--- src/rtl/set_bit_scanner_pkg.sv ---
`default_nettype none
// ============================================================================
//  Module      : scan_defs (package)
//  Description : Shared widths and FSM state encoding for the set-bit scanner
//                (set_bit_scanner, lsb_priority_encoder, set_bit_scanner_if).
//  Revision    : 1.0  initial release
// ============================================================================
package scan_defs;

  localparam int SCAN_WIDTH = 32;
  localparam int SCAN_IDXW  = 5;

  typedef enum logic [0:0] {
    ST_IDLE = 1'b0,
    ST_SCAN = 1'b1
  } scan_state_e;

endpackage : scan_defs
`default_nettype wire

--- src/rtl/set_bit_scanner_if.sv ---
`default_nettype none
// ============================================================================
//  Module      : set_bit_scanner_if
//  Description : Valid/ready bundle for the set-bit scanner.
//                Producer side : in_valid, in_data  -> scanner ; in_ready <-
//                Consumer side : out_valid, out_index, out_last, out_empty ->
//                                out_ready <-
//                master modport = environment (producer + consumer)
//                slave  modport = scanner
//  Revision    : 1.0  initial release
// ============================================================================
interface set_bit_scanner_if
  import scan_defs::*;
#(
  parameter int WIDTH = SCAN_WIDTH,
  parameter int IDXW  = SCAN_IDXW
);

  logic             in_valid;
  logic             in_ready;
  logic [WIDTH-1:0] in_data;
  logic             out_valid;
  logic             out_ready;
  logic [IDXW-1:0]  out_index;
  logic             out_last;
  logic             out_empty;

  modport master (
    output in_valid,
    output in_data,
    output out_ready,
    input  in_ready,
    input  out_valid,
    input  out_index,
    input  out_last,
    input  out_empty
  );

  modport slave (
    input  in_valid,
    input  in_data,
    input  out_ready,
    output in_ready,
    output out_valid,
    output out_index,
    output out_last,
    output out_empty
  );

endinterface : set_bit_scanner_if
`default_nettype wire

--- src/rtl/set_bit_scanner_lsb_priority_encoder.sv ---
`default_nettype none
// ============================================================================
//  Module      : lsb_priority_encoder
//  Description : Purely combinational priority encoder, lowest set bit wins.
//                i_vec   : WIDTH-bit input vector
//                o_index : position of the lowest set bit (0 when none set)
//                o_any   : OR-reduction of i_vec
//  Revision    : 1.0  initial release
// ============================================================================
module lsb_priority_encoder
  import scan_defs::*;
#(
  parameter int WIDTH = SCAN_WIDTH,
  parameter int IDXW  = SCAN_IDXW
) (
  input  wire logic [WIDTH-1:0] i_vec,
  output logic      [IDXW-1:0]  o_index,
  output logic                  o_any
);

  // Walk from the top down so that the last hit written is the lowest bit.
  always_comb begin
    o_index = '0;
    for (int i = WIDTH - 1; i >= 0; i--) begin
      if (i_vec[i]) begin
        o_index = IDXW'(i);
      end
    end
  end

  assign o_any = |i_vec;

endmodule : lsb_priority_encoder
`default_nettype wire

--- src/rtl/set_bit_scanner.sv ---
`default_nettype none
// ============================================================================
//  Module      : set_bit_scanner
//  Description : Expands a WIDTH-bit vector into the indices of its set bits,
//                one index per output beat, lowest bit first. An all-zero word
//                yields a single beat flagged out_empty with index 0.
//                clock : rising-edge clock
//                reset : asynchronous, active-low
//                bus   : set_bit_scanner_if.slave (in_valid/in_ready/in_data,
//                        out_valid/out_ready/out_index/out_last/out_empty)
//  Revision    : 1.0  initial release
// ============================================================================
module set_bit_scanner
  import scan_defs::*;
#(
  parameter int WIDTH = SCAN_WIDTH,
  parameter int IDXW  = SCAN_IDXW
) (
  input  wire logic         clock,
  input  wire logic         reset,
  set_bit_scanner_if.slave  bus
);

  localparam logic [WIDTH-1:0] c_one = WIDTH'(1);

  scan_state_e      state_q, state_d;
  logic [WIDTH-1:0] pending_q, pending_d;
  logic             zflag_q, zflag_d;

  logic [IDXW-1:0]  w_enc_index;
  logic             w_enc_any;
  logic [WIDTH-1:0] w_pending_drop;
  logic             w_last;

  lsb_priority_encoder #(
    .WIDTH (WIDTH),
    .IDXW  (IDXW)
  ) u_enc (
    .i_vec   (pending_q),
    .o_index (w_enc_index),
    .o_any   (w_enc_any)
  );

  // pending with its lowest set bit cleared; subtraction wraps in WIDTH bits,
  // so an all-zero pending stays zero after the AND.
  assign w_pending_drop = pending_q & (pending_q - c_one);

  // Final beat when the word was empty or at most one set bit remains.
  assign w_last = zflag_q || (w_pending_drop == '0);

  // --------------------------------------------------------------------------
  // Next-state logic
  // --------------------------------------------------------------------------
  always_comb begin
    state_d   = state_q;
    pending_d = pending_q;
    zflag_d   = zflag_q;
    case (state_q)
      ST_IDLE: begin
        // in_data is only looked at on a handshake, so X while idle is inert.
        if (bus.in_valid) begin
          pending_d = bus.in_data;
          zflag_d   = (bus.in_data == '0);
          state_d   = ST_SCAN;
        end
      end
      ST_SCAN: begin
        if (bus.out_ready) begin
          if (w_last) begin
            pending_d = '0;
            zflag_d   = 1'b0;
            state_d   = ST_IDLE;
          end else begin
            pending_d = w_pending_drop;
          end
        end
      end
      default: begin
        pending_d = '0;
        zflag_d   = 1'b0;
        state_d   = ST_IDLE;
      end
    endcase
  end

  // --------------------------------------------------------------------------
  // State registers
  // --------------------------------------------------------------------------
  always_ff @(posedge clock or negedge reset) begin
    if (!reset) begin
      state_q   <= ST_IDLE;
      pending_q <= '0;
      zflag_q   <= 1'b0;
    end else begin
      state_q   <= state_d;
      pending_q <= pending_d;
      zflag_q   <= zflag_d;
    end
  end

  // --------------------------------------------------------------------------
  // Outputs: functions of registered state only. Gating with the SCAN state
  // keeps every beat output at zero while idle or while reset holds the FSM.
  // --------------------------------------------------------------------------
  always_comb begin
    bus.in_ready  = 1'b0;
    bus.out_valid = 1'b0;
    bus.out_index = '0;
    bus.out_last  = 1'b0;
    bus.out_empty = 1'b0;
    if (state_q == ST_SCAN) begin
      bus.out_valid = 1'b1;
      bus.out_index = w_enc_any ? w_enc_index : '0;
      bus.out_last  = w_last;
      bus.out_empty = zflag_q;
    end else begin
      bus.in_ready  = 1'b1;
    end
  end

endmodule : set_bit_scanner
`default_nettype wire
--- src/flat_wrapper.sv ---
// flat-port wrapper written by rule: the top's interface ports become plain ports
module set_bit_scanner_flat import scan_defs::*;
#(
  parameter int WIDTH = SCAN_WIDTH,
  parameter int IDXW  = SCAN_IDXW
)
  (clock, reset, bus_in_valid, bus_in_data, bus_out_ready, bus_in_ready, bus_out_valid, bus_out_index, bus_out_last, bus_out_empty);
  set_bit_scanner_if #(.WIDTH(WIDTH), .IDXW(IDXW)) bus_i ();
  input  wire logic clock;
  input  wire logic reset;
  input wire logic [$bits(bus_i.in_valid)-1:0] bus_in_valid;
  input wire logic [$bits(bus_i.in_data)-1:0] bus_in_data;
  input wire logic [$bits(bus_i.out_ready)-1:0] bus_out_ready;
  output wire logic [$bits(bus_i.in_ready)-1:0] bus_in_ready;
  output wire logic [$bits(bus_i.out_valid)-1:0] bus_out_valid;
  output wire logic [$bits(bus_i.out_index)-1:0] bus_out_index;
  output wire logic [$bits(bus_i.out_last)-1:0] bus_out_last;
  output wire logic [$bits(bus_i.out_empty)-1:0] bus_out_empty;
  assign bus_i.in_valid = bus_in_valid;
  assign bus_i.in_data = bus_in_data;
  assign bus_i.out_ready = bus_out_ready;
  assign bus_in_ready = bus_i.in_ready;
  assign bus_out_valid = bus_i.out_valid;
  assign bus_out_index = bus_i.out_index;
  assign bus_out_last = bus_i.out_last;
  assign bus_out_empty = bus_i.out_empty;
  set_bit_scanner #(.WIDTH(WIDTH), .IDXW(IDXW)) u_core (.clock(clock), .reset(reset), .bus(bus_i));
endmodule
--- config.mk ---
export PLATFORM = asap7
export DESIGN_NAME = set_bit_scanner_flat
export DESIGN_NICKNAME = d
export VERILOG_FILES = /design/src/rtl/set_bit_scanner_pkg.sv /design/src/rtl/set_bit_scanner_if.sv /design/src/rtl/set_bit_scanner_lsb_priority_encoder.sv /design/src/rtl/set_bit_scanner.sv /design/src/flat_wrapper.sv
export SDC_FILE = /design/constraint.sdc
export NUM_CORES = 1
export LEC_CHECK = 0
export BUFFER_PORTS_ARGS = -buffer_cell BUFx4_ASAP7_75t_R
export CAP_MARGIN = 20
export CORE_UTILIZATION = 59
export CORNER = BC
export DETAILED_ROUTE_END_ITERATION = 16
export GPL_TIMING_DRIVEN = 0
export PLACE_DENSITY = 0.8
export SYNTH_ARGS = -nofsm -noshare
export SYNTH_HDL_FRONTEND = slang
export SYNTH_HIERARCHICAL = 1
export SYNTH_MINIMUM_KEEP_SIZE = 0
export SYNTH_SLANG_ARGS = --single-unit
--- constraint.sdc ---
# times in ps, capacitances in fF
create_clock -name clock -period 310 [get_ports clock]
set_clock_uncertainty 5 [all_clocks]
set_input_delay 46.5 -clock clock [delete_from_list [all_inputs] [get_ports clock]]
set_output_delay 46.5 -clock clock [all_outputs]
set_load 5 [all_outputs]
==> results of run 1 <==
-- routing by layer --
layer | up-vias | wire length [um] | global-route usage, %
M6 | 0 | 0 | 0
M7 | - | 0 | 0
M3 | 432 | 584 | 25.2
M2 | 2232 | 397 | 32.4
M5 | 0 | 35 | 3.23
M4 | 37 | 208 | 4.31
M1 | 1517 | - | -
-- metrics by stage --
stage               cells  setup WS (ps)  cell area [um2]  hold WS [ps]  TNS, ps
floorplan             384           18.6             44.6          24.6        0
global placement      490          -15.6             50.9          41.1    -15.6
detailed placement    490          -14.5             50.9          41.5    -14.5
CTS                   515          -36.1             53.9          10.5     -113
global route          538          -41.7             56.4          7.21     -149
finish                538          -36.0             56.4          8.56    -98.8
-- layout make-up --
| cell class | instances | area (um2) |
|---|---|---|
| buffer | 18 | 1.72 |
| tie | 34 | 1.49 |
| fill | 373 | 14.6 |
| inverter | 56 | 2.57 |
| sequential | 34 | 12.9 |
| clock buffer | 8 | 0.846 |
| multi-input combinational | 242 | 26.7 |
| timing repair buffer | 84 | 8.34 |
| tap | 62 | 1.81 |
-- synthesized netlist by cell type (3+ instances only) --
master / n
OR5x1: 11
AOI21x1: 18
AND2x2: 14
NOR2x1: 25
AND5x1: 4
AO31x2: 3
OR2x2: 6
BUFx2: 10
OA21x2: 11
AND4x1: 13
AO32x1: 22
AO221x1: 4
OR3x1: 9
BUFx3: 3
INVx1: 55
OR4x1: 7
OAI21x1: 5
NAND2x1: 5
AO21x2: 17
AND3x1: 19
BUFx6f: 5
DFFASRHQNx1: 34
OA211x2: 6
AO21x1: 19
-- report_power, final --
part,total [mW],internal (mW),switching (mW)
combinational,0.264,0.136,0.128
clock,0.121,0.0620,0.0589
sequential,0.162,0.137,0.0244
total,0.547,0.336,0.211
-- worst max path at each step --
stage                     cells after the start  slack [ps]      endpoint                  from
after floorplan                               8          19  bus_out_last   u_core/pending_q[0]
after global placement                        9         -16  bus_out_last   u_core/pending_q[0]
after detailed placement                      9         -15  bus_out_last   u_core/pending_q[0]
after CTS                                     9         -36  bus_out_last   u_core/pending_q[3]
after global routing                          9         -42  bus_out_last  u_core/pending_q[11]
final                                         9         -36  bus_out_last   u_core/pending_q[3]
-- timing repair --
| action | in CTS | in global routing |
|---|---|---|
| hold endpoints to repair | 0 | 0 |
| setup endpoints to repair | 6 | 6 |
| setup buffers | 17 | 23 |
| pin swaps | 7 | 13 |
| hold buffers | 0 | 0 |
| gates resized for setup | 11 | 17 |
-- critical path: cells and delay by family, from the launching register on --
kind                   cells  cell delay [ps]
and+or+nand+nor            6              152
DFF                        1               49
buffers and inverters      2               32
AOI/OAI and AO/OA          1               19
-- sequential cells by signal, summed over array words and instances (netlist names) --
name              count
u_core/pending_q     32
u_core/zflag_q        1
u_core/state_q        1
-- cell usage in the layout, fill, tap and decap left out, types with 3 or more instances in the layout --
| cell type | n |
|---|---|
| AND2x2 | 13 |
| AND3x1 | 18 |
| AND4x1 | 13 |
| AO21x1 | 19 |
| AO21x2 | 17 |
| AO221x1 | 4 |
| AO31x2 | 3 |
| AO32x1 | 22 |
| AOI21x1 | 18 |
| BUFx2 | 16 |
| BUFx3 | 41 |
| BUFx4 | 38 |
| BUFx6f | 12 |
| DFFASRHQNx1 | 34 |
| INVx1 | 49 |
| INVx2 | 6 |
| NAND2x1 | 5 |
| NOR2x1 | 25 |
| OA211x2 | 6 |
| OA21x2 | 11 |
| OAI21x1 | 5 |
| OR2x2 | 6 |
| OR3x1 | 9 |
| OR4x1 | 7 |
| OR5x1 | 11 |
| TIEHIx1 | 34 |
-- cells by family (layout without fill, tap and decap cells) --
family                 after synthesis  in the layout  share of synthesized area [%]
AO/OA/AOI/OAI                      119            119                           32.8
AND/OR/NAND/NOR                    123            123                           27.6
buffers and inverters               74            166                           9.69
flip-flops                          34             34                           29.8
other                                1             34                          0.101
==> run_results.csv, run 1 <==
group,metric,value,unit
worst_setup_path,timing.rr.end,"u_core/state_q",
worst_setup_path,slowest_delay,49,ps
floorplan,die_area,111,um2
timing,worst_slack,-36.0,ps
drt,routed_wl,1230,um
floorplan,initial_core_util,60.9,%
power_and_ir_drop,finalPower,547,uW
placement,io_buffers,44,
synthesis,yosysTopAreaCellShare,29.8,%
worst_setup_path,cp-end-kind,"primary output",
synthesis,synth_top_area_cell,"DFFASRHQNx1",
floorplan,rows,31,
timing,slew-limit-headroom,78.8,%
global_route,grt_pass1_wl,1860,um
cells_and_area,finalNetCount,511,
timing,finalHoldViolCount,0,
timing,rsz0062_at_grt,"yes",
floorplan,fp.coreArea,71.0,um2
timing,fin_crit_sh,112,%
clock_tree,cts-root-buf,"BUFx2",
run,cap_violations,0,
worst_setup_path,reg2reg_slack,5,ps
drt,drc,0,
worst_setup_path,required,259,ps
synthesis,synth_area_leaders,"DFFASRHQNx1 30%, AO32x1 5.9%, INVx1 5.6%, NOR2x1 5.1%, AOI21x1 4.9%",
worst_setup_path,crit_path_start_kind,"flip-flop",
drt,wl_per_cell,2.28,um
placement,routabilityCongestion,0.633,
outcome,status,"complete, but fails checks",
drt,ant_nets,0,
clock_tree,clk_pin_slew_worst_paths,25,ps
cells_and_area,fin_util,79.4,%
cells_and_area,area_growth,30.5,%
synthesis,netlist_instances,351,
global_route,grt_overflow,0,
timing,final_max_slew_viol_count,0,
global_route,grt_use_total,13.3,%
clock_tree,insertion_delay,39,ps
power_and_ir_drop,p_leak,38.9,nW
clock_tree,cts_tree,"built",
worst_setup_path,worstRegToRegCells,11,
synthesis,synthArstFlopShare,100,%
worst_setup_path,cp_slowest_cell,"DFFASRHQNx1",
power_and_ir_drop,max-vdd-ir-drop,0.00379,V
min_path,hold_path_class,"in -> async",
clock_tree,htree_levels,2,
synthesis,ys_ff_latch,34,
clock_tree,cts_inserted_buffers,5,
clock_tree,clk_path_buf_depth,2,
floorplan,die_x,10.6,um
timing,setup_viol,6,
synthesis,synth_cell_type_count,42,
timing,fmax,2890,MHz
placement,dp_hpwl,880,um
floorplan,boundaryPins,45,
synthesis,ys.flop_type,"DFFASRHQNx1",
outcome,failed_checks,"negative setup slack",
power_and_ir_drop,power.density,9700,mW/mm2
synthesis,synthesis.area,43.2,um2
drt,drt_first_pass_iters,4,
worst_setup_path,path_max_fanout,7,
drt,vias,4218,
worst_setup_path,path_cells,"AND4x2 -> BUFx6f -> AND4x1 -> NOR2x1 -> OR5x1 -> OR5x1 -> NOR3x1 -> OA21x2 -> BUFx6f",
synthesis,synth_seq_area_share,29.8,%
worst_setup_path,crit_type,"reg -> out",
global_route,grt_max_degree,35,
worst_setup_path,r2r-start,"u_core/pending_q[3]",
floorplan,fp.dieH,10.6,um
worst_setup_path,arrival,294,ps
global_route,first_global_vias,3720,
synthesis,synth_area_per_cell,0.123,um2
clock_tree,clock-sinks,34,
timing,post-route-min-period,346,ps
cells_and_area,antenna_cells,0,
timing,tightest_slew,67.9,ps
drt,drt_iter0_drc,149,
cells_and_area,drive_gt1_share,39.7,%
drt,drt-vias-per-instance,7.84,
synthesis,synth_warnings,34,
(Power assumes the default switching activity.)
==> run 2: changes to the inputs <==
--- a/config.mk
+++ b/config.mk
@@ -7,6 +7,7 @@
 export LEC_CHECK = 0
 export BUFFER_PORTS_ARGS = -buffer_cell BUFx4_ASAP7_75t_R
 export CAP_MARGIN = 20
+export CORE_ASPECT_RATIO = 1.1
 export CORE_UTILIZATION = 59
 export CORNER = BC
 export DETAILED_ROUTE_END_ITERATION = 16
==> run_results.csv, run 2 (synthesized netlist as in run 1, its figures left out) <==
group,metric,value,unit
clock_tree,clock-sinks,34,
power_and_ir_drop,p_int,311,uW
cells_and_area,reg_top3,"u_core/pending_q (32), u_core/state_q (1), u_core/zflag_q (1)",
timing,worst_slack,-40.5,ps
cells_and_area,finalNetCount,504,
placement,placed_area,51.0,um2
cells_and_area,stdcell_area,55.3,um2
worst_setup_path,worstRegToRegCells,10,
worst_setup_path,path_max_fanout,10,
timing,post-route-min-period,350,ps
global_route,grt_max_degree,35,
cells_and_area,largest_reg_flops,32,
global_route,first_global_vias,3686,
placement,dp_hpwl,881,um
power_and_ir_drop,seq_power_share,30.3,%
cells_and_area,fin_util,79.0,%
clock_tree,clk_pin_slew_worst_paths,23,ps
floorplan,initial_core_util,61.7,%
timing,setup_viol,4,
clock_tree,clk_path_buf_depth,2,
outcome,status,"complete, but fails checks",
cells_and_area,regMostFlops,"u_core/pending_q",
floorplan,die_area,111,um2
floorplan,boundaryPins,45,
clock_tree,cts_tree,"built",
drt,drt-m2-wl,364,um
min_path,hold_path_class,"in -> async",
drt,ant_nets,0,
timing,tightest_slew,81.3,ps
power_and_ir_drop,pwr-share-comb,51.9,%
cells_and_area,final_cells,531,
drt,drt_iter0_drc,115,
timing,fin_crit_sh,113,%
power_and_ir_drop,p_clk_share,17.8,%
drt,drt-vias-per-instance,7.99,
timing,rsz0062_at_grt,"yes",
worst_setup_path,cp-end-kind,"primary output",
placement,io_buffers,44,
outcome,failed_checks,"negative setup slack",
drt,wl_per_cell,2.30,um
worst_setup_path,timing.rr.end,"u_core/pending_q[15]",
clock_tree,cts-root-buf,"BUFx2",
power_and_ir_drop,max-vdd-ir-drop,0.00262,V
global_route,grt_overflow,0,
worst_setup_path,arrival,299,ps
power_and_ir_drop,switchingPower,213,uW
floorplan,die_x,10.2,um
drt,vias,4245,
cells_and_area,area_growth,28.0,%
clock_tree,insertion_delay,38,ps
cells_and_area,antenna_cells,0,
drt,drt_first_pass_iters,4,
floorplan,fp.coreArea,70.0,um2
timing,hold-worst-slack,6.92,ps
timing,fmax,2850,MHz
timing,slew-limit-headroom,74.6,%
run,cap_violations,0,
timing,finalHoldViolCount,0,
global_route,grt_use_total,13.1,%
power_and_ir_drop,power.density,9480,mW/mm2
worst_setup_path,crit_type,"reg -> out",
global_route,grt_pass1_wl,1820,um
floorplan,fp.dieH,11.0,um
clock_tree,htree_levels,2,
worst_setup_path,reg2reg_slack,5,ps
drt,m4_length,184,um
placement,dp.cells,492,
drt,m3WireLength,617,um
clock_tree,cts_inserted_buffers,5,
worst_setup_path,crit_path_start_kind,"flip-flop",
drt,drc,0,
drt,routed_wl,1220,um
power_and_ir_drop,switching_share,40.7,%
worst_setup_path,r2r-start,"u_core/pending_q[2]",
cells_and_area,final_common_cell,"INVx1",
cells_and_area,drive_gt1_share,39.0,%
drt,dr.max_layer_used,"M6",
floorplan,rows,32,
worst_setup_path,required,259,ps
placement,routabilityCongestion,0.639,
timing,final_max_slew_viol_count,0,
power_and_ir_drop,p_leak,37.4,nW
cells_and_area,final_cell_mix,"46 x INVx1, 38 x BUFx4, 35 x BUFx3",
placement,place_ws,-15.8,ps
## run 2: routing by layer
metal	up-vias	track usage, %
M4	61	3.20
M3	474	27.2
M2	2207	29.1
M1	1501	-
M5	2	4.25
M7	-	0
M6	0	0
## run 2: worst max-delay path by stage
stage	startpoint	endpoint	slack (ps)	cells after the start
2_1_floorplan	u_core/pending_q[0]	bus_out_last	19	8
3_3_place_gp	u_core/pending_q[0]	bus_out_last	-15	9
3_5_place_dp	u_core/pending_q[0]	bus_out_last	-16	9
4_1_cts	u_core/pending_q[2]	bus_out_last	-40	9
5_1_grt	u_core/pending_q[2]	bus_out_last	-47	9
6_report	u_core/pending_q[5]	bus_out_last	-40	10
## run 2: area by class of cell
class	count	area (um2)
Inverter	56	2.65
Multi-Input combinational cell	242	26.4
Sequential cell	34	12.9
Fill cell	358	14.7
Timing Repair Buffer	78	7.79
Clock buffer	6	0.539
Tie cell	34	1.49
Tap cell	64	1.87
Buffer	17	1.63
## run 2: worst max-delay path, stage by stage (launching register included)
cell,delay (ps)
DFFASRHQNx1,45
BUFx6f,17
AND3x2,28
BUFx6f,19
AND3x1,26
AND5x2,29
AOI21x1,10
OR5x1,40
NOR3x1,12
OA21x2,18
BUFx6f,14
## run 2: per-stage QoR
stage	TNS, ps	power (mW)
finish	-48.9	0.524
global route	-79.6	0.533
CTS	-46.7	0.506
detailed placement	-15.8	0.404
global placement	-15.5	0.403
floorplan	0	0.346
## run 2: power groups by stage
stage,logic (mW),clock network [mW],registers (mW)
after detailed placement,0.237,0,0.166
final,0.272,0.0931,0.159
after global placement,0.237,0,0.166
after floorplan,0.184,0,0.162
after CTS,0.257,0.0913,0.158
after global routing,0.278,0.0954,0.159
## run 2: timing repair
action | in CTS | in global routing
hold endpoints to repair | 0 | 0
hold buffers | 0 | 0
setup endpoints to repair | 6 | 18
setup buffers | 29 | 5
pin swaps | 17 | 18
resized for setup | 15 | 14
==> run 3: changes to the inputs <==
--- a/config.mk
+++ b/config.mk
@@ -12,7 +12,8 @@
 export CORNER = BC
 export DETAILED_ROUTE_END_ITERATION = 16
 export GPL_TIMING_DRIVEN = 0
-export PLACE_DENSITY = 0.8
+export PLACE_DENSITY = 0.87
+export SETUP_SLACK_MARGIN = 15.0
 export SYNTH_ARGS = -nofsm -noshare
 export SYNTH_HDL_FRONTEND = slang
 export SYNTH_HIERARCHICAL = 1
==> run_results.csv, run 3 (synthesized netlist as in run 1, its figures left out) <==
group,metric,value,unit
worst_setup_path,crit_path_start_kind,"flip-flop",
cells_and_area,drive_gt1_share,42.3,%
placement,routabilityCongestion,0.650,
floorplan,die_x,10.2,um
worst_setup_path,arrival,290,ps
cells_and_area,regMostFlops,"u_core/pending_q",
floorplan,fp.dieH,11.0,um
cells_and_area,antenna_cells,0,
worst_setup_path,crit_type,"reg -> out",
global_route,grt_pass1_wl,1900,um
worst_setup_path,setup.worst_path.end,"bus_out_last",
clock_tree,cts_tree,"built",
cells_and_area,fin_util,82.5,%
cells_and_area,final_cells,553,
worst_setup_path,startpoint,"u_core/pending_q[1]",
worst_setup_path,required,259,ps
placement,io_buffers,44,
drt,drt_first_pass_iters,4,
placement,dp_hpwl,874,um
cells_and_area,largest_reg_flops,32,
power_and_ir_drop,power.density,9560,mW/mm2
global_route,globalRoutem2Util,29.1,%
worst_setup_path,timing.rr.end,"u_core/state_q",
timing,slew-limit-headroom,79.3,%
floorplan,rows,32,
cells_and_area,final_cell_mix,"52 x BUFx3, 44 x INVx1, 38 x BUFx4",
worst_setup_path,worstRegToRegCells,11,
global_route,top_usage_layer,"M2",
worst_setup_path,reg2reg_slack,0.4,ps
cells_and_area,final_common_cell,"BUFx3",
worst_setup_path,r2r-start,"u_core/pending_q[1]",
power_and_ir_drop,finalPower,551,uW
drt,drt_iter0_drc,74,
cells_and_area,area_growth,33.6,%
drt,drc,0,
timing,fmax,2930,MHz
worst_setup_path,cp-end-kind,"primary output",
clock_tree,clock-sinks,34,
timing,post-route-min-period,341,ps
drt,routed_wl,1240,um
global_route,use_m4,3.05,%
global_route,use_m3,28.1,%
cells_and_area,fillers,335,
drt,wl_per_cell,2.24,um
floorplan,die_area,111,um2
cells_and_area,finalNetCount,524,
clock_tree,clk_path_buf_depth,2,
drt,ant_nets,0,
outcome,status,"complete, but fails checks",
clock_tree,cts_inserted_buffers,5,
timing,worst_slack,-31.3,ps
global_route,first_global_vias,3991,
clock_tree,cts-root-buf,"BUFx2",
drt,drt-vias-per-instance,7.79,
timing,tns,-49.1,ps
clock_tree,clk_pin_slew_worst_paths,24,ps
timing,tightest_slew,66.2,ps
clock_tree,insertion_delay,39,ps
power_and_ir_drop,max-vdd-ir-drop,0.00244,V
min_path,hold_path_class,"in -> async",
worst_setup_path,path_max_fanout,6,
clock_tree,htree_levels,2,
drt,vias,4307,
global_route,grt_max_degree,35,
global_route,grt_overflow,0,
timing,final_max_slew_viol_count,0,
cells_and_area,reg_top3,"u_core/pending_q (32), u_core/state_q (1), u_core/zflag_q (1)",
floorplan,boundaryPins,45,
timing,fin_crit_sh,110,%
timing,rsz0062_at_grt,"yes",
power_and_ir_drop,p_leak,41.1,nW
timing,setup_viol,6,
floorplan,fp.coreArea,70.0,um2
global_route,grt_use_total,13.5,%
run,cap_violations,0,
timing,finalHoldViolCount,0,
placement,dp.cells,492,
floorplan,initial_core_util,61.7,%
outcome,failed_checks,"negative setup slack",
-- run 3: cell types whose count changed in the layout (fill, tap and decap cells not counted), moves of 2 or more --
cell	change
BUFx3	+17
BUFx6f	+3
INVx2	+3
INVx1	-2
-- run 3: power by group --
group / switching, mW / internal [mW]
Clock: 0.0577 / 0.0619
Combinational: 0.136 / 0.141
Sequential: 0.0176 / 0.137
-- run 3: through the flow --
stage	hold slack, ps	cell area [um2]	setup slack [ps]
3_3_place_gp	40.9	51.0	-12.4
5_1_grt	9.97	57.7	-38.3
3_5_place_dp	41.1	51.0	-12.2
4_1_cts	10.9	56.8	-26.9
6_report	10.5	57.7	-31.3
2_1_floorplan	24.6	44.6	18.6
-- run 3: worst min path at each step --
stage	cells past startpoint	slack [ps]	start	to
after detailed placement	1	41	u_core/zflag_q	u_core/zflag_q
final	1	11	reset	u_core/state_q
after global placement	1	41	u_core/zflag_q	u_core/zflag_q
after global routing	1	10	reset	u_core/pending_q[1]
after floorplan	0	25	reset	u_core/pending_q[0]
after CTS	1	11	reset	u_core/pending_q[1]
-- run 3: cell type report --
class	instances	area [um2]	share of cell area, %
Tie cell	34	1.49	2.58
Tap cell	64	1.87	3.23
Buffer	18	1.78	3.08
Inverter	56	2.67	4.62
Timing Repair Buffer	97	9.56	16.6
Sequential cell	34	12.9	22.3
Multi-Input combinational cell	242	26.6	46.1
Clock buffer	8	0.846	1.47
-- run 3: timing repair --
item | CTS | global route
setup buffers | 44 | 7
hold buffers | 0 | 0
resized for setup | 34 | 4
endpoints found under the setup margin | 26 | 16
pin swaps | 32 | 16
cloned | 0 | 2
-- run 3: routing by layer --
layer	wire length, um	vias up	share of wire, %
M6	0	0	0
M1	-	1543	-
M4	176	79	14
M5	76	0	6.1
M2	360	2211	29
M7	0	-	0
M3	624	474	50
-- run 3: worst max-delay path, cell delays in order (launching register included) --
cell	delay (ps)
DFFASRHQNx1	47
AND4x2	37
BUFx6f	18
AND4x1	25
NOR2x1	11
OR5x1	34
OR5x1	33
NOR3x1	11
OA21x2	18
BUFx6f	14
